<file path="src/rtl/ntt_pkg.sv">
// ntt_pkg: shared widths, FSM states and butterfly address mapping for the NTT layer sequencer.
package ntt_pkg;
    localparam int N = 256;
    localparam int NUM_BF = 128;
    localparam int ADDR_W = 8;
    localparam int TW_W = 7;
    localparam int LAYER_W = 3;
    localparam logic [LAYER_W-1:0] MAX_LAYER = 3'd6;
    localparam logic MODE_GS = 1'b0;
    localparam logic MODE_CT = 1'b1;

    typedef enum logic [1:0] {S_IDLE, S_ISSUE, S_DRAIN, S_DONE} state_t;

    typedef struct packed {
        logic [ADDR_W-1:0] a;
        logic [ADDR_W-1:0] b;
        logic [TW_W-1:0]   tw;
    } bf_addr_t;

    // CT layers shrink the butterfly span as the layer grows; GS layers widen it.
    function automatic bf_addr_t bf_addr(input logic [6:0] k, input logic ct, input logic [LAYER_W-1:0] layer);
        logic [2:0] s;
        logic [ADDR_W-1:0] len, off, grp;
        bf_addr_t r;
        s = (ct == MODE_CT) ? 3'd7 - layer : layer + 3'd1;
        len = ADDR_W'(1) << s;
        off = {1'b0, k} & (len - 8'd1);
        grp = {1'b0, k} >> s;
        r.a = (grp << (4'(s) + 4'd1)) | off;
        r.b = r.a + len;
        r.tw = (ct == MODE_CT) ? TW_W'((8'd1 << layer) + grp) : TW_W'((8'd128 >> layer) - 8'd1 - grp);
        return r;
    endfunction
endpackage

</file>
<file path="src/rtl/ntt_delay_line.sv">
// ntt_delay_line: fixed-depth shift register with synchronous clear.
module ntt_delay_line #(
    parameter int DEPTH = 1,
    parameter int WIDTH = 1
) (
    input  logic             clk,
    input  logic             rst,
    input  logic [WIDTH-1:0] d,
    output logic [WIDTH-1:0] q
);
    logic [WIDTH-1:0] sr [DEPTH];

    always_ff @(posedge clk) begin
        if (rst) begin
            sr <= '{default: '0};
        end else begin
            sr[0] <= d;
            for (int i = 1; i < DEPTH; i++) sr[i] <= sr[i-1];
        end
    end

    assign q = sr[DEPTH-1];
endmodule

</file>
<file path="src/rtl/ntt_layer_sequencer.sv">
// ntt_layer_sequencer: issues one NTT/INTT layer of butterfly reads and retimed write-backs.
module ntt_layer_sequencer
    import ntt_pkg::*;
#(
    parameter int RD_LAT = 1,
    parameter int BF_LAT = 4
) (
    input  logic               clk,
    input  logic               rst,
    input  logic               start,
    input  logic               ct,
    input  logic [LAYER_W-1:0] layer,
    output logic               busy,
    output logic               done,
    output logic               ct_mode,
    output logic               rd_en,
    output logic [ADDR_W-1:0]  rd_addr_a,
    output logic [ADDR_W-1:0]  rd_addr_b,
    output logic [TW_W-1:0]    tw_addr,
    output logic               bf_valid,
    output logic               wr_en,
    output logic [ADDR_W-1:0]  wr_addr_a,
    output logic [ADDR_W-1:0]  wr_addr_b
);
    localparam int LAT = RD_LAT + BF_LAT;
    localparam int DW = $clog2(LAT + 1);

    state_t state, state_d;
    logic [6:0] k, k_d;
    logic [DW-1:0] dcnt, dcnt_d;
    logic ct_d, issue_d;
    logic [LAYER_W-1:0] layer_r, layer_d;
    bf_addr_t nxt;

    always_comb begin
        state_d = state;
        k_d = k;
        dcnt_d = dcnt;
        ct_d = ct_mode;
        layer_d = layer_r;
        issue_d = 1'b0;
        case (state)
            S_IDLE: if (start && layer <= MAX_LAYER) begin
                state_d = S_ISSUE;
                k_d = '0;
                ct_d = ct;
                layer_d = layer;
                issue_d = 1'b1;
            end
            S_ISSUE: if (k == 7'(NUM_BF - 1)) begin
                state_d = S_DRAIN;
                dcnt_d = '0;
            end else begin
                k_d = k + 7'd1;
                issue_d = 1'b1;
            end
            // Wait out the read + butterfly pipeline so the last write lands before DONE.
            S_DRAIN: if (dcnt == DW'(LAT - 1)) state_d = S_DONE;
                     else dcnt_d = dcnt + 1'b1;
            S_DONE: state_d = S_IDLE;
            default: state_d = S_IDLE;
        endcase
    end

    assign nxt = bf_addr(k_d, ct_d, layer_d);

    always_ff @(posedge clk) begin
        if (rst) begin
            state <= S_IDLE;
            k <= '0;
            dcnt <= '0;
            ct_mode <= 1'b0;
            layer_r <= '0;
            rd_en <= 1'b0;
            rd_addr_a <= '0;
            rd_addr_b <= '0;
            tw_addr <= '0;
        end else begin
            state <= state_d;
            k <= k_d;
            dcnt <= dcnt_d;
            ct_mode <= ct_d;
            layer_r <= layer_d;
            rd_en <= issue_d;
            rd_addr_a <= nxt.a;
            rd_addr_b <= nxt.b;
            tw_addr <= nxt.tw;
        end
    end

    assign busy = (state == S_ISSUE) || (state == S_DRAIN);
    assign done = (state == S_DONE);

    ntt_delay_line #(.DEPTH(LAT), .WIDTH(1 + 2 * ADDR_W)) u_wr_dly (
        .clk(clk),
        .rst(rst),
        .d({rd_en, rd_addr_a, rd_addr_b}),
        .q({wr_en, wr_addr_a, wr_addr_b})
    );

    ntt_delay_line #(.DEPTH(RD_LAT), .WIDTH(1)) u_bv_dly (
        .clk(clk),
        .rst(rst),
        .d(rd_en),
        .q(bf_valid)
    );
endmodule

</file>
<file path="config.mk">
export PLATFORM = asap7
export DESIGN_NAME = ntt_layer_sequencer
export DESIGN_NICKNAME = d
export VERILOG_FILES = /design/src/rtl/ntt_pkg.sv /design/src/rtl/ntt_delay_line.sv /design/src/rtl/ntt_layer_sequencer.sv
export SDC_FILE = /design/constraint.sdc
export NUM_CORES = 1
export LEC_CHECK = 0
export ABC_CLOCK_PERIOD_IN_PS = 490
export BUFFER_PORTS_ARGS = -buffer_cell BUFx3_ASAP7_75t_R
export CELL_PAD_IN_SITES_DETAIL_PLACEMENT = 0
export CELL_PAD_IN_SITES_GLOBAL_PLACEMENT = 2
export CORE_MARGIN = 3
export CORE_UTILIZATION = 25
export CORNER = BC
export DETAILED_ROUTE_END_ITERATION = 10
export GPL_TIMING_DRIVEN = 0
export PLACE_DENSITY_LB_ADDON = 0.1
export SLEW_MARGIN = 40
export SYNTH_ARGS = -nofsm -noshare
export SYNTH_HDL_FRONTEND = slang
export SYNTH_SLANG_ARGS = --single-unit
</file>
<file path="constraint.sdc">
# times in ps, capacitances in fF
create_clock -name clk -period 490 [get_ports clk]
set_clock_uncertainty 10 [all_clocks]
set_input_delay 49 -clock clk [delete_from_list [all_inputs] [get_ports clk]]
set_output_delay 49 -clock clk [all_outputs]
set_load 1 [all_outputs]
</file>
<file path="asap7_excerpts/config.mk">
# Excerpt of asap7/config.mk
# A value set with ?= is a default, which the design's own settings replace.
export DONT_USE_CELLS          = *x1p*_ASAP7* *xp*_ASAP7*
export DONT_USE_CELLS          += SDF* ICG*
export IO_PLACER_H             ?= M4
export IO_PLACER_V             ?= M5
export PLACE_DENSITY ?= 0.60
export MIN_ROUTING_LAYER       ?= M2
export MIN_CLK_ROUTING_LAYER   ?= M4
export MAX_ROUTING_LAYER       ?= M7
</file>
<file path="asap7_excerpts/tech.lef">
# Excerpt of asap7/lef/asap7_tech_1x_201209.lef
LAYER M2
  TYPE ROUTING ;
  DIRECTION HORIZONTAL ;
  WIDTH 0.018 ;
  PITCH 0.045 0.036 ;
END M2
LAYER M3
  TYPE ROUTING ;
  DIRECTION VERTICAL ;
  PITCH 0.036 ;
  WIDTH 0.018 ;
END M3
LAYER M4
  TYPE ROUTING ;
  DIRECTION HORIZONTAL ;
  PITCH 0.048 ;
  WIDTH 0.024 ;
END M4
LAYER M5
  TYPE ROUTING ;
  DIRECTION VERTICAL ;
  PITCH 0.048 ;
  WIDTH 0.024 ;
END M5
LAYER M6
  TYPE ROUTING ;
  DIRECTION HORIZONTAL ;
  PITCH 0.064 ;
  WIDTH 0.032 ;
END M6
LAYER M7
  TYPE ROUTING ;
  DIRECTION VERTICAL ;
  PITCH 0.064 ;
  WIDTH 0.032 ;
  TYPE ROUTING ;
  DIRECTION VERTICAL ;
END M7
# Excerpt of asap7/lef/asap7sc7p5t_28_R_1x_220121a.lef
SITE asap7sc7p5t
  CLASS CORE ;
  SIZE 0.054 BY 0.270 ;
END asap7sc7p5t
</file>
<file path="asap7_excerpts/setRC.tcl">
# Excerpt of asap7/setRC.tcl
# Resistance in kohm and capacitance in fF, per um of wire. Final timing uses extracted values instead.
set_layer_rc -layer M2 -resistance 4.62311E-02 -capacitance 1.84542E-01
set_layer_rc -layer M3 -resistance 3.63251E-02 -capacitance 1.53955E-01
set_layer_rc -layer M4 -resistance 2.03083E-02 -capacitance 1.89434E-01
set_layer_rc -layer M5 -resistance 1.93005E-02 -capacitance 1.71593E-01
set_layer_rc -layer M6 -resistance 1.18619E-02 -capacitance 1.76146E-01
set_layer_rc -layer M7 -resistance 1.25311E-02 -capacitance 1.47030E-01
set_wire_rc -signal -resistance 3.23151E-02 -capacitance 1.73323E-01
set_wire_rc -clock -resistance 5.13971E-02 -capacitance 1.44549E-01
</file>
<file path="asap7_excerpts/cells.lib">
/* An excerpt, not the whole library; the values are those that the flow read. It holds, for a
   selection of cell families, the type with the most total area after synthesis (run 1). It also
   covers part of the worst setup path after layout (run 1). Some of that path's arcs have their
   delay table, in full. Of an arc's conditions, only those that set its delay on the path are kept.
   All files have the units and conditions of the first. Everything else is left out. */
/* asap7/lib/NLDM/asap7sc7p5t_INVBUF_RVT_FF_nldm_220122.lib.gz */
library (asap7sc7p5t_INVBUF_RVT_FF_nldm_211120) {
  delay_model : table_lookup;
  capacitive_load_unit (1,ff);
  leakage_power_unit : "1pW";
  time_unit : "1ps";
  voltage_unit : "1V";
  nom_temperature : 0;
  nom_voltage : 0.77;
  operating_conditions (PVT_0P77V_0C) {
    process : 1;
    temperature : 0;
    voltage : 0.77;
  }
  cell (INVx1_ASAP7_75t_R) {
    area : 0.04374;
    leakage_power () {
      value : 32.6162;
    }
    pin (Y) {
      direction : output;
      function : "!A";
    }
    pin (A) {
      direction : input;
      capacitance : 0.683716;
    }
  }
}
/* asap7/lib/NLDM/asap7sc7p5t_OA_RVT_FF_nldm_211120.lib.gz */
library (asap7sc7p5t_OA_RVT_FF_nldm_211120) {
  lu_table_template (delay_template_7x7_x1) {
    variable_1 : input_net_transition;
    variable_2 : total_output_net_capacitance;
  }
  cell (OA211x2_ASAP7_75t_R) {
    area : 0.11664;
    pin (Y) {
      direction : output;
      function : "(A1 * B * C) + (A2 * B * C)";
      timing () {
        related_pin : "C";
        timing_sense : positive_unate;
        timing_type : combinational;
        when : "(A1 * A2 * B)";
        cell_fall (delay_template_7x7_x1) {
          index_1 ("5, 10, 20, 40, 80, 160, 320");
          index_2 ("1.44, 2.88, 5.76, 11.52, 23.04, 46.08, 92.16");
          values ( \
            "27.1437, 30.0481, 34.6625, 42.3958, 56.3538, 83.3534, 137.074", \
            "28.6706, 31.5883, 36.2155, 43.9349, 57.895, 84.929, 138.605", \
            "31.9513, 34.8739, 39.486, 47.2416, 61.2327, 88.2592, 141.959", \
            "39.046, 41.9706, 46.5695, 54.2892, 68.2576, 95.2904, 148.977", \
            "51.105, 54.2167, 59.0118, 66.8086, 80.8461, 107.709, 161.442", \
            "68.6112, 72.0345, 77.2663, 85.5249, 99.8177, 126.838, 180.398", \
            "94.7547, 98.6063, 104.514, 113.382, 128.08, 155.176, 208.584" \
          );
        }
      }
    }
    pin (A1) {
      direction : input;
      capacitance : 0.541166;
    }
    pin (A2) {
      direction : input;
      capacitance : 0.570419;
    }
    pin (B) {
      direction : input;
      capacitance : 0.437017;
    }
    pin (C) {
      direction : input;
      capacitance : 0.447261;
    }
  }
}
/* asap7/lib/NLDM/asap7sc7p5t_SIMPLE_RVT_FF_nldm_211120.lib.gz */
library (asap7sc7p5t_SIMPLE_RVT_FF_nldm_250407) {
  lu_table_template (delay_template_7x7) {
    variable_1 : input_net_transition;
    variable_2 : total_output_net_capacitance;
  }
  cell (NOR2x1_ASAP7_75t_R) {
    area : 0.08748;
    cell_leakage_power : 45.8729;
    leakage_power () {
      value : 45.8729;
    }
    pin (Y) {
      direction : output;
      function : "(!A * !B)";
    }
    pin (A) {
      direction : input;
      capacitance : 1.08944;
    }
    pin (B) {
      direction : input;
      capacitance : 1.10419;
    }
  }
  cell (NOR2x2_ASAP7_75t_R) {
    area : 0.1458;
    pin (Y) {
      direction : output;
      function : "(!A * !B)";
      timing () {
        related_pin : "B";
        timing_sense : negative_unate;
        timing_type : combinational;
        cell_fall (delay_template_7x7) {
          index_1 ("5, 10, 20, 40, 80, 160, 320");
          index_2 ("1.44, 2.88, 5.76, 11.52, 23.04, 46.08, 92.16");
          values ( \
            "5.86813, 7.70801, 11.1926, 17.9782, 31.4243, 58.2218, 111.784", \
            "7.20706, 9.18673, 12.7118, 19.545, 33.0224, 59.8424, 113.377", \
            "8.93499, 11.553, 15.7468, 22.679, 36.2024, 63.0602, 116.682", \
            "11.2469, 14.6501, 20.1329, 28.7236, 42.6161, 69.531, 123.135", \
            "14.3224, 18.793, 26.023, 37.358, 54.6758, 82.4575, 136.105", \
            "18.4472, 24.3319, 33.7411, 48.7668, 71.5415, 106.529, 162.142", \
            "23.7494, 31.6237, 44.0818, 63.6772, 93.9787, 140.067, 210.148" \
          );
        }
      }
    }
    pin (A) {
      direction : input;
      capacitance : 2.10831;
    }
    pin (B) {
      direction : input;
      capacitance : 2.22658;
    }
  }
}
/* asap7/lib/NLDM/asap7sc7p5t_SEQ_RVT_FF_nldm_220123.lib */
library (asap7sc7p5t_SEQ_RVT_FF_nldm_220123) {
  cell (DFFHQNx1_ASAP7_75t_R) {
    area : 0.2916;
    leakage_power () {
      value : 150.698;
    }
    pin (QN) {
      direction : output;
      function : "IQN";
    }
    pin (CLK) {
      direction : input;
      capacitance : 0.52201;
    }
    pin (D) {
      direction : input;
      capacitance : 0.62135;
    }
    ff (IQN,IQNN) {
      clocked_on : "CLK";
      next_state : "!D";
    }
  }
}
</file>
# --- Word-level counts from Yosys, hierarchy flattened ---
# Cells that the tools add are included.
# Widths: inputs -> output; s select.
word_totals:
  ff_bits: 126
  latchBits: 0
  ramBits: 0
  mem_bits_ro: 0
  output_inout_bits: 45
  elab_cells: 67
  mem_count: 0
op_classes:
  addsub: 10
  multipliers: 0
  div_mod_pow: 0
  magnitude_cmp: 1
  eq_ne: 9
  shift: 5
  mux: 19
  n_bitwise: 2
  reduce_logical: 6
ops:
  columns: ["operator", "n"]
  rows:
  - ["$mux 7", 3]
  - ["$mux 3", 5]
  - ["$pmux 7 s2", 1]
  - ["$add 8x8->8", 1]
  - ["$and 7x8->8", 1]
  - ["$ne 2x2->1 const B", 4]
  - ["$or 8x8->8", 1]
  - ["$pmux 2 s4", 1]
  - ["$shl 1x3->8 const A", 1]
  - ["$shl 8x4->8", 1]
  - ["$shr 7x3->8", 1]
  - ["$shr 8x3->7 const A", 1]
  - ["$sub 8x1->8 const B", 1]
  - ["$add 7x1->7 const B", 1]
  - ["$add 7x7->7", 1]
  - ["$eq 7x7->1 const B", 1]
  - ["$shl 1x3->7 const A", 1]
  - ["$sub 7x1->7 const B", 1]
  - ["$sub 7x7->7", 1]
  - ["$add 3x1->3 const B", 2]
  - ["$mux 2", 3]
  - ["$pmux 3 s2", 1]
  - ["$reduce_and 3->1", 2]
  - ["$add 3x1->4 const B", 1]
  - ["11 further kinds", 15]

# --- Depth between registers and ports, before layout ---
# Gate-level depths: netlist (run 1).
depth:
  ltp_word: 11
  ltp_mapped: 16
  ltp_nobuf: 13

# --- Cells and area by module ---
# From an unflattened synthesis (run 1), not the netlist that was laid out.
unflattened:
  hier_cells: 588
  area_unflattened_um2: 81.838
modules_own_cells:
  columns: ["mod", "n_inst", "cells_each", "area_per_inst_um2", "seq_area_each_um2"]
  rows:
  - ["ntt_layer_sequencer", 1, 370, 44.484, 11.664]
  - ["ntt_delay_line (u_wr_dly)", 1, 214, 36.814, 24.786]
  - ["ntt_delay_line (u_bv_dly)", 1, 4, 0.539, 0.292]

# --- Least setup slack after synthesis (run 1) ---
# OpenSTA, ideal clock, no wires.
synth_timing:
  path_type: "register to register"
  start: "register k[1]"
  end: "register tw_addr[6]"
  setup_time_ps: 10.1
  t_arrival_ps: 351.9
  path_slack_ps: 118.0
  stages_incl_launch_ff: 14
  n_path_buf: 1
  synth_period_minus_slack_ps: 372.0
  cell_sequence: "DFFHQNx1 -> OR4x1 -> OR5x1 -> AO21x2 -> OA21x2 -> AO32x1 -> BUFx6f -> OAI21x1 -> OR2x2 -> FAx1 -> MAJx2 -> OA21x2 -> XNOR2x1 -> OA211x2"
synth_between:
  elab_chain_cells: 6
  elab_cells_between_ends: 9
synth_lines:
  columns: ["item", "line", "text"]
  rows:
  - ["from (decl)", "ntt_layer_sequencer.sv:29", "logic [6:0] k, k_d;"]
  - ["from (signal assigned)", "ntt_layer_sequencer.sv:80", "k <= k_d;"]
  - ["$add 7x1->7 / $eq 7x7->1 (equally long branches)", "ntt_layer_sequencer.sv:54, ntt_layer_sequencer.sv:50", null]
  - ["$mux 7", "ntt_layer_sequencer.sv:50", "S_ISSUE: if (k == 7'(NUM_BF - 1)) begin"]
  - ["$pmux 7 s2 (*)", "ntt_layer_sequencer.sv:42", "case (state)"]
  - ["$shr 7x3->8 (*)", "ntt_pkg.sv:28", "grp = {1'b0, k} >> s;"]
  - ["$sub 7x7->7 / $add 7x7->7 (equally long branches)", "ntt_pkg.sv:31", "r.tw = (ct == MODE_CT) ? TW_W'((8'd1 << layer) + grp) : TW_W'((8'd128 >> layer) - 8'd1 - grp);"]
  - ["$mux 7 (*)", "ntt_pkg.sv:31", null]
  - ["to (signal assigned)", "ntt_layer_sequencer.sv:87", "tw_addr <= nxt.tw;"]
  - ["to (decl)", "ntt_layer_sequencer.sv:19", "output logic [TW_W-1:0] tw_addr,"]
# Every way passes the cells marked *; elsewhere a longest branch is shown, timed or not.
# A chain may end at the register's enable or synchronous reset.

# --- Worst setup path in the final report (run 1) ---
layout_timing:
  start: "register state[1]"
  end: "register tw_addr[4]"
layout_between:
  elab_chain_cells: 7
  elab_cells_between_ends: 15
layout_lines:
  columns: ["item", "line", "text"]
  rows:
  - ["from (decl)", "ntt_layer_sequencer.sv:28", "state_t state, state_d;"]
  - ["from (signal assigned)", "ntt_layer_sequencer.sv:79", "state <= state_d;"]
  - ["parallel branches: the longest is 6 deep, another holds $sub 7x1->7", null, null]
  - ["$mux 7 (*)", "ntt_pkg.sv:31", null]
# Mark *: on every way between the ends.

# --- The excerpt's cells in the synthesized netlist (run 1) ---
synth_cells_by_type:
  columns: ["cell", "n", "total_area_um2"]
  rows:
  - ["DFFHQNx1", 125, 36.450]
  - ["NOR2x1", 100, 8.748]
  - ["INVx1", 64, 2.799]
  - ["OA211x2", 12, 1.400]
  - ["NOR2x2", 2, 0.292]
  - ["other types (43)", 291, 31.493]
  - ["all cells", 594, 81.181]

# --- Cell delays on the worst setup path of the routed design (run 1) ---
# With extracted wires. A load is pins plus wire; the timer also models wire resistance, so a delay can differ from the table's value at that load.
layout_path_start:
  path_type: "register to register"
  launch_clock_arrival_ps: 60.6
layout_path_arcs:
  columns: ["cell", "pins", "edges", "wire_delay_in_ps", "input_transition_ps", "fanout", "output_load_fF", "cell_delay_ps"]
  rows:
  - ["DFFHQNx1", "CLK to QN", "rise to fall", 0.0, 13.6, 1, 1.35, 37.8]
  - ["BUFx6f", "A to Y", "fall to fall", 0.0, 16.7, 9, 10.31, 18.5]
  - ["NAND3x2", "A to Y", "fall to rise", 1.5, 14.4, 10, 12.88, 24.6]
  - ["NOR2x2", "B to Y", "rise to fall", 3.9, 52.9, 2, 3.67, 17.5]
  - ["OR3x1", "B to Y", "fall to fall", 0.1, 21.3, 1, 1.65, 25.8]
  - ["BUFx6f", "A to Y", "fall to fall", 0.2, 13.6, 8, 8.03, 16.5]
  - ["XNOR2x1", "A to Y", "fall to fall", 1.7, 12.4, 9, 8.24, 29.7]
  - ["OA211x2", "C to Y", "fall to fall", 2.0, 43.8, 2, 1.44, 40.2]
  - ["OR3x1", "B to Y", "fall to fall", 0.1, 11.4, 1, 1.53, 23.4]
  - ["OAI21x1", "B to Y", "fall to rise", 0.1, 13.1, 7, 7.56, 16.1]
  - ["OR2x2", "A to Y", "rise to rise", 1.7, 51.1, 2, 2.99, 27.1]
  - ["FAx1", "CI to CON", "rise to fall", 0.3, 13.4, 2, 2.02, 18.9]
  - ["MAJx2", "A to Y", "fall to fall", 0.1, 29.2, 2, 2.07, 26.7]
  - ["MAJx2", "C to Y", "fall to fall", 0.2, 11.0, 1, 1.83, 21.7]
  - ["XNOR2x1", "B to Y", "fall to fall", 0.1, 10.3, 1, 1.08, 15.4]
  - ["AOI211x1", "A2 to Y", "fall to rise", 0.1, 10.2, 1, 0.77, 10.6]
layout_capture:
  t_arrival_ps: 443.3
  required_time_ps: 532.6
  path_slack_ps: 89.2

==> results of run 1 <==
[power by group through the flow]
| stage | Clock (mW) | Combinational [mW] | Sequential, mW |
|---|---|---|---|
| 6_report | 0.509 | 0.448 | 0.494 |
| 4_1_cts | 0.516 | 0.455 | 0.496 |
| 3_5_place_dp | 0 | 0.454 | 0.508 |
| 5_1_grt | 0.531 | 0.473 | 0.497 |
| 2_1_floorplan | 0 | 0.361 | 0.504 |
| 3_3_place_gp | 0 | 0.456 | 0.508 |
[layer usage]
metal / vias to the layer above / track usage [%] / wire length, µm
M7: - / 0 / 0
M6: 0 / 0 / 0
M5: 0 / 0.980 / 44
M4: 46 / 1.54 / 123
M3: 183 / 8.25 / 942
M2: 2682 / 7.97 / 738
M1: 2059 / - / -
[worst max path at each step]
stage | endpoint | from | slack, ps | depth (start not counted)
global placement | tw_addr[1] | start | 75 | 14
CTS | tw_addr[4] | state[0] | 87 | 14
detailed placement | tw_addr[1] | start | 76 | 14
floorplan | tw_addr[6] | k[1] | 118 | 13
global route | tw_addr[4] | state[1] | 71 | 15
finish | tw_addr[4] | state[1] | 89 | 15
[per-stage QoR]
stage	area (µm²)	util [%]	setup slack, ps
floorplan	81.2	-	118
global placement	89.3	28.3	75.3
detailed placement	89.3	28.3	75.6
CTS	96.6	30.6	86.9
global route	96.6	30.6	70.9
finish	96.6	30.6	89.2
[critical path, stage by stage, from the launching register on]
cell,delay (ps)
DFFHQNx1,38
BUFx6f,18
NAND3x2,25
NOR2x2,18
OR3x1,26
BUFx6f,16
XNOR2x1,30
OA211x2,40
OR3x1,23
OAI21x1,16
OR2x2,27
FAx1,19
MAJx2,27
MAJx2,22
XNOR2x1,15
AOI211x1,11
[cell type report]
| class | count | area, µm² |
|---|---|---|
| clock buffers | 20 | 4.68 |
| flip-flops and latches | 125 | 36.5 |
| fillers | 1419 | 219 |
| well taps | 130 | 3.79 |
| repair buffers | 51 | 4.45 |
| multi-input cells | 359 | 37.6 |
| plain buffers | 45 | 4.27 |
| clock inverters | 12 | 2.52 |
| inverters | 65 | 2.86 |
[cell families (layout without fill, tap and decap cells)]
logic type      count (synthesis)  count (layout)  synth area share (%)
flops                         125             125                  44.9
buf+inv                       110             193                  8.78
compound gates                107             107                  15.8
simple gates                  233             233                  26.7
fa+ha+maj                       3               3                 0.575
xor+xnor                       16              16                  3.25
[what timing repair did]
action | 4_1_cts | 5_1_grt
hold buffers | 1 | 0
endpoints found under the setup margin | 0 | 0
hold endpoints to repair | 2 | 0
[registers in the layout, summed over array words and instances (netlist names)]
name         count
u_wr_dly.sr     68
u_wr_dly.q      17
rd_addr_a        8
rd_addr_b        8
k                7
tw_addr          7
dcnt             3
layer_r          3
state            2
ct_mode          1
rd_en            1
[layout by cell type, fill, tap and decap left out, drive strengths merged]
master,Yosys,final
OA33,2,2
XNOR2,15,15
OA211,12,12
OA21,25,25
NAND3,2,2
OA22,1,1
AO21,23,23
CKINVDC,0,5
AOI21,10,10
AND2,31,31
OR3,29,29
OR5,4,4
BUF,45,116
NOR2,102,102
OR4,5,5
AO31,1,1
NAND2,23,23
OR2,7,7
AND3,21,21
INV,65,72
OAI22,2,2
XOR2,1,1
AO211,1,1
DFFHQN,125,125
AOI211,6,6
FA,1,1
AO32,4,4
OA31,3,3
MAJ,2,2
AO221,4,4
AOI221,1,1
NOR3,3,3
AOI22,2,2
OAI21,10,10
AND4,6,6
==> results.cfg, run 1 <==
[worst_setup_path]
reg2reg_from = state[1]
arrival_ps = 443
crit_type = register to register
endpoint_kind = register
critPathMaxFanout = 10
rr_endpoint = tw_addr[4]
ff2ff_setup_slack_ps = 89
worstRegToRegCells = 15
crit_required_ps = 533
startpoint_type = register

[clock_tree]
post-cts-setup-buffers = 0
clockBufferDepth = 2
cts_num_sinks = 125
cts.clk_slew.worst_paths_ps = 14
cts_tree = built
cts_inserted_buffers = 17
htree_levels = 4
clkLatencyLatePin_ps = 63
cts_root_buffer = BUFx4
cts_resized = 0

[layout]
drive_above_1_share_pct = 35.5
diodes = 0
area_growth_pct = 19.0
fin_nets = 672
final_cells = 807

[power_and_ir_drop]
p_comb_share_pct = 30.9
power.switching_mw = 0.463
power_frac_seq_pct = 34.1
p_leak_nw = 60.3
p_clk_share_pct = 35.1
ir_drop_uv = 4060
power.total_mw = 1.45
pwr_density_cell_mw_per_mm2 = 15000
p_int_mw = 0.988
swShare_pct = 31.9

[timing]
maxSlewHeadroom_pct = 81.9
fin_crit_sh_pct = 81.8
layout_min_cycle_time_ps = 401
drv_slew = 0
whs_ps = 0.314
worst_pin_slew_ps = 58.0
rsz0062_at_grt = no
setup_violations = 0
fmax_mhz = 2500
hold_viol = 0
fin_setup_tns_ps = 0

[hold_path]
min_to = rd_addr_a[2]
hold_depth = 3
min-delay-start = rst
hp-class = input pin to register

[placement]
gp_congestion = 0.517
dp_hpwl_um = 1410
dp_cells = 774
port_buffers = 50

[logic_synthesis]
synth_area_leaders = DFFHQNx1, NOR2x1, INVx1
synthFlopType = DFFHQNx1
syn_inst = 594
ys_ff_latch = 125
synth_area_per_cell_um2 = 0.137
netlist_area_um2 = 81.2
synth_common_cells = DFFHQNx1, NOR2x1, INVx1
synth-async-reset-ratio_pct = 0
yosys.area.top_type = DFFHQNx1
synth_most_common_cell = DFFHQNx1
syn_nets = 602
yosysWarnings = 1
ys_seq_area_share_pct = 44.9
ys_types = 48
synth_top_area_share_pct = 44.9

[die]
die_w_um = 24.0
core_um2 = 316
row_count = 65
initial_core_util_pct = 25.7
boundaryPins = 52
dieHeight_um = 24.0
die-area_um2 = 577

[flow_run]
maxCapViolations = 0

[detailed_routing]
drtPass1Iterations = 2
vias_per_cell = 6.16
via_count = 4970
drc_errors = 0
drt_iter0_drc = 95
wl_um = 1850
drtAntennaViolNets = 0
wl_per_cell_um = 2.29

[outcome]
outcome = complete, no violations

[grt]
track_usage_pct = 3.89
grt_max_degree = 17
grt_pass1_wl_um = 2770
grt.overflow.total = 0
grt_pass1_vias = 4594
(Power assumes the default switching activity.)
==> run 2: changes to the inputs <==
--- a/config.mk
+++ b/config.mk
@@ -5,7 +5,7 @@
 export SDC_FILE = /design/constraint.sdc
 export NUM_CORES = 1
 export LEC_CHECK = 0
-export ABC_CLOCK_PERIOD_IN_PS = 490
+export ABC_CLOCK_PERIOD_IN_PS = 390
 export BUFFER_PORTS_ARGS = -buffer_cell BUFx3_ASAP7_75t_R
 export CELL_PAD_IN_SITES_DETAIL_PLACEMENT = 0
 export CELL_PAD_IN_SITES_GLOBAL_PLACEMENT = 2
==> constraint.sdc (replaced) <==
# times in ps, capacitances in fF
create_clock -name clk -period 390 [get_ports clk]
set_clock_uncertainty 10 [all_clocks]
set_input_delay 39 -clock clk [delete_from_list [all_inputs] [get_ports clk]]
set_output_delay 39 -clock clk [all_outputs]
set_load 1 [all_outputs]
==> run 2 against run 1 <==
Total power up 27%; non-clock buffer count is 7 higher; sequential power rose by 26%; worst hold slack improved by 4.5 ps; largest cell class unchanged; clock power up 26%; worst setup slack lost 74 ps; highest routed layer unchanged.
==> results.cfg, run 2 (synthesis results as in run 1) <==
[worst_setup_path]
worstPathCellList = OR4x1 > OR5x1 > AO21x2 > OA21x2 > AO32x1 > BUFx6f > OAI21x1 > OR2x2 > FAx1 > MAJx2 > MAJx2 > XNOR2x1 > AOI211x1
startpoint_type = register
critPathMaxStageDelay_ps = 52
arrival_ps = 418
endpoint_kind = register
critPathBufInv = 1
crit_type = register to register
ff2ff_setup_slack_ps = 15
critPathMaxFanout = 6
rr_endpoint = tw_addr[4]
critPathTopFamily = simple AND/OR/NAND/NOR gates
crit_required_ps = 433
reg2reg_from = k[0]
critPathSlowestCell = DFFHQNx2
worstRegToRegCells = 13
worst_path_most_repeated_cell = MAJx2

[die]
die_w_um = 24.0
initial_core_util_pct = 25.7
core_um2 = 316
dieHeight_um = 24.0
die-area_um2 = 577
row_count = 65
boundaryPins = 52

[timing]
rsz0062_at_grt = no
fmax_mhz = 2670
setup_violations = 0
fin_crit_sh_pct = 96.1
drv_slew = 0
worst_pin_slew_ps = 56.7
maxSlewHeadroom_pct = 82.3
hold_viol = 0
fin_setup_tns_ps = 0
layout_min_cycle_time_ps = 375
whs_ps = 4.86
worst_slack_ps = 15.1

[layout]
area_growth_pct = 19.9
largest_reg_flops = 68
drive_above_1_share_pct = 36.7
diodes = 0
largest_register = u_wr_dly.sr
final_cell_mix = DFFHQNx1, NOR2x1, INVx1
final_area_um2 = 97.3
fin_nets = 679
layout_commonest_cell = DFFHQNx1
final_util_pct = 30.8

[outcome]
outcome = complete, no violations

[clock_tree]
clkLatencyLatePin_ps = 63
cts_tree = built
cts.clk_slew.worst_paths_ps = 13
htree_levels = 4
cts_num_sinks = 125
cts_root_buffer = BUFx4
clockBufferDepth = 2
cts_inserted_buffers = 17

[hold_path]
min_to = rd_addr_a[2]
min-delay-start = rst
hp-class = input pin to register
hold_depth = 4

[detailed_routing]
wl_per_cell_um = 2.29
drc_errors = 0
drt_iter0_drc = 97
vias_per_cell = 6.15
via_count = 5003
drtAntennaViolNets = 0
drtPass1Iterations = 3
wl_um = 1870

[placement]
port_buffers = 50
dp_worst_setup_slack_ps = -14.4
gp_congestion = 0.517
dp_hpwl_um = 1410
placed_cell_area_um2 = 89.3

[flow_run]
maxCapViolations = 0

[grt]
track_usage_pct = 3.92
grt.overflow.total = 0
grt_max_degree = 17
grt_pass1_vias = 4624
grt_pass1_wl_um = 2790

[power_and_ir_drop]
ir_drop_uv = 5100
p_leak_nw = 61.0
pwr_density_cell_mw_per_mm2 = 18900
## run 2: per-stage QoR
step,instances,power (mW)
6_report,814,1.84
5_1_grt,814,1.90
4_1_cts,812,1.85
3_5_place_dp,774,1.21
3_3_place_gp,774,1.21
2_1_floorplan,594,1.09
## run 2: repair_timing
| item | in CTS | in global routing |
|---|---|---|
| hold buffers | 2 | 0 |
| pin swaps | 3 | 1 |
| hold endpoints to repair | 3 | 0 |
| endpoints found under the setup margin | 4 | 1 |
| gates resized for setup | 3 | 1 |
| setup buffers | 4 | 2 |
## run 2: how the worst max path moves through the flow
| stage | to | from | depth (start not counted) |
|---|---|---|---|
| floorplan | tw_addr[6] | k[1] | 13 |
| global placement | tw_addr[1] | k[0] | 12 |
| detailed placement | tw_addr[1] | start | 14 |
| CTS | tw_addr[4] | state[0] | 14 |
| global route | tw_addr[6] | state[1] | 15 |
| finish | tw_addr[4] | k[0] | 13 |
## run 2: area by class of cell
type / instances / area, µm²
Buffer: 45 / 4.27
Clock buffer: 20 / 4.68
Tap cell: 130 / 3.79
Inverter: 65 / 2.86
Timing Repair Buffer: 58 / 5.04
Sequential cell: 125 / 36.5
Clock inverter: 12 / 2.52
Multi-Input combinational cell: 359 / 37.7
Fill cell: 1427 / 218
## run 2: layer usage
layer / wire length, µm / track usage [%] / part of all wire (%)
M5: 45 / 0.980 / 2.4
M7: 0 / 0 / 0
M3: 953 / 8.31 / 51
M4: 119 / 1.54 / 6.4
M2: 747 / 8.06 / 40
M6: 0 / 0 / 0
## run 2: report_power, final
group / switching, mW / internal [mW]
registers: 0.0338 / 0.587
logic: 0.288 / 0.290
clock network: 0.264 / 0.376
total: 0.586 / 1.25
## run 2: worst min-delay path, stage by stage
cell,delay (ps)
BUFx2,10
BUFx8,17
BUFx2,16
AOI211x1,9
==> run 3: changes to the inputs <==
--- a/config.mk
+++ b/config.mk
@@ -9,12 +9,13 @@
 export BUFFER_PORTS_ARGS = -buffer_cell BUFx3_ASAP7_75t_R
 export CELL_PAD_IN_SITES_DETAIL_PLACEMENT = 0
 export CELL_PAD_IN_SITES_GLOBAL_PLACEMENT = 2
-export CORE_MARGIN = 3
+export CORE_MARGIN = 0.5
 export CORE_UTILIZATION = 25
 export CORNER = BC
 export DETAILED_ROUTE_END_ITERATION = 10
 export GPL_TIMING_DRIVEN = 0
 export PLACE_DENSITY_LB_ADDON = 0.1
+export RECOVER_POWER = 50
 export SLEW_MARGIN = 40
 export SYNTH_ARGS = -nofsm -noshare
 export SYNTH_HDL_FRONTEND = slang
==> run 3 against run 2 <==
Cell count unchanged; core utilization decreased by 0.93 points; combinational power decreased by 1%; highest routed layer unchanged; sequential share of layout area increased by 0.68 points; clock power decreased by 7.3%; non-clock buffer count decreased by 1; worst hold slack improved by 2.6 ps; largest power group is now registers; wire length decreased by 7.7%; register-to-register slack got worse by 2 ps.
==> results.cfg, run 3 (synthesis results as in run 1) <==
[outcome]
outcome = complete, no violations

[clock_tree]
clockBufferDepth = 2
cts_root_buffer = BUFx4
cts_tree = built
htree_levels = 4
cts.clk_slew.worst_paths_ps = 11
cts_num_sinks = 125
clkLatencyLatePin_ps = 61
cts_inserted_buffers = 17

[worst_setup_path]
startpoint = k[0]
critPathMaxStageDelay_ps = 52
worst_path_most_repeated_cell = MAJx2
arrival_ps = 419
startpoint_type = register
reg2reg_from = k[0]
critPathTopFamily = simple AND/OR/NAND/NOR gates
endpoint_kind = register
critPathSlowestCell = DFFHQNx2
critPathMaxFanout = 6
crit_required_ps = 432
worstPathCellList = OR4x1 > OR5x1 > AO21x2 > OA21x2 > AO32x1 > BUFx6f > OAI21x1 > OR2x2 > FAx1 > MAJx2 > MAJx2 > XNOR2x1 > AOI211x1
crit_type = register to register
critPathBufInv = 1

[grt]
track_usage_pct = 5.95
m2_usage_pct = 13.0
grt_pass1_wl_um = 2600
grt_busiest_layer = M2
grt_use_m3_pct = 12.8
grt_max_degree = 17
use_m4_pct = 1.60
grt_pass1_vias = 4683
grt.overflow.total = 0

[timing]
fmax_mhz = 2660
drv_slew = 0
hold_viol = 0
maxSlewHeadroom_pct = 82.2
setup_violations = 0
fin_crit_sh_pct = 96.6
worst_pin_slew_ps = 56.9
layout_min_cycle_time_ps = 377
fin_setup_tns_ps = 0
whs_ps = 7.48
rsz0062_at_grt = no

[die]
core_um2 = 319
initial_core_util_pct = 25.4
row_count = 66
boundaryPins = 52
dieHeight_um = 19.0
die_w_um = 19.0
die-area_um2 = 362

[detailed_routing]
drtAntennaViolNets = 0
wl_um = 1720
drc_errors = 0
wl_m2_um = 703
drt_iter0_drc = 109
via_count = 4946
drtPass1Iterations = 4
dr_wl_m3_um = 902
vias_per_cell = 6.08
dr_wl_m4_um = 89
wl_per_cell_um = 2.12

[placement]
dp_cells = 776
port_buffers = 50
dp_hpwl_um = 1260
gp_congestion = 0.527

[flow_run]
maxCapViolations = 0

[layout]
final_cells = 814
area_growth_pct = 17.7
fin_nets = 678
final_cell_mix = DFFHQNx1, NOR2x1, INVx1
diodes = 0
drive_above_1_share_pct = 36.2
largest_register = u_wr_dly.sr
largest_reg_flops = 68
layout_commonest_cell = DFFHQNx1

[power_and_ir_drop]
p_leak_nw = 60.1
ir_drop_uv = 4270
pwr_density_cell_mw_per_mm2 = 18700

[hold_path]
hp-class = input pin to register
min-delay-start = rst
run 3: changes by cell type in the layout (fill, tap and decap cells not counted), moves of 2 or more:
cell / change
CKINVDCx6p67: -2
BUFx12: +4
BUFx24: -2
INVx8: -3
BUFx2: +2
INVx5: +5
CKINVDCx5p33: -2
run 3: area by class of cell:
type / count / area, µm²
fill: 1436 / 224
inverter: 65 / 2.86
multi-input combinational: 359 / 37.6
sequential: 125 / 36.5
timing repair buffer: 57 / 4.96
clock buffer: 23 / 4.86
tap: 132 / 3.85
buffer: 45 / 4.13
clock inverter: 8 / 0.816
run 3: routing by layer:
layer,share of wire [%],vias to the layer above
M7,0,-
M6,0,0
M5,1.7,0
M4,5.2,35
M3,52,196
M2,41,2644
M1,-,2071
run 3: final timing paths:
check | to | slack (ps) | depth (start not counted)
worst max-delay path | tw_addr[4] | 13 | 13
worst max register to register | tw_addr[4] | 13 | 13
worst min register to register | u_wr_dly.sr[37] | 17 | 1
worst min-delay path | rd_addr_a[2] | 7 | 4
run 3: metrics by stage:
step	total power [mW]	util (%)	setup WS (ps)	cell area (µm²)
after floorplan	1.09	-	18.0	81.2
after global placement	1.20	28.0	-14.0	89.4
after detailed placement	1.20	28.0	-14.1	89.4
after CTS	1.80	29.9	5.86	95.6
after global routing	1.84	29.9	1.51	95.5
final	1.79	29.9	13.4	95.5
run 3: where the power goes:
| part | internal (mW) | total [mW] | switching [mW] |
|---|---|---|---|
| registers | 0.588 | 0.623 | 0.0353 |
| logic | 0.286 | 0.570 | 0.284 |
| clock network | 0.367 | 0.593 | 0.226 |
| total | 1.24 | 1.79 | 0.545 |
run 3: worst register-to-register path, stage by stage, from the launching register on:
cell and delay, ps:
DFFHQNx2 52, OR4x1 37, OR5x1 47, AO21x2 32, OA21x2 22, AO32x1 24, BUFx6f 16, OAI21x1 14
OR2x2 21, FAx1 19, MAJx2 26, MAJx2 22, XNOR2x1 16, AOI211x1 11
run 3: timing repair:
action                     4_1_cts  5_1_grt
hold endpoints to repair         3        0
setup endpoints to repair        4        3
pin swaps                        3        3
setup buffers                    4        1
hold buffers                     2        0
gates resized for setup          2        0
gates cloned                     0        0
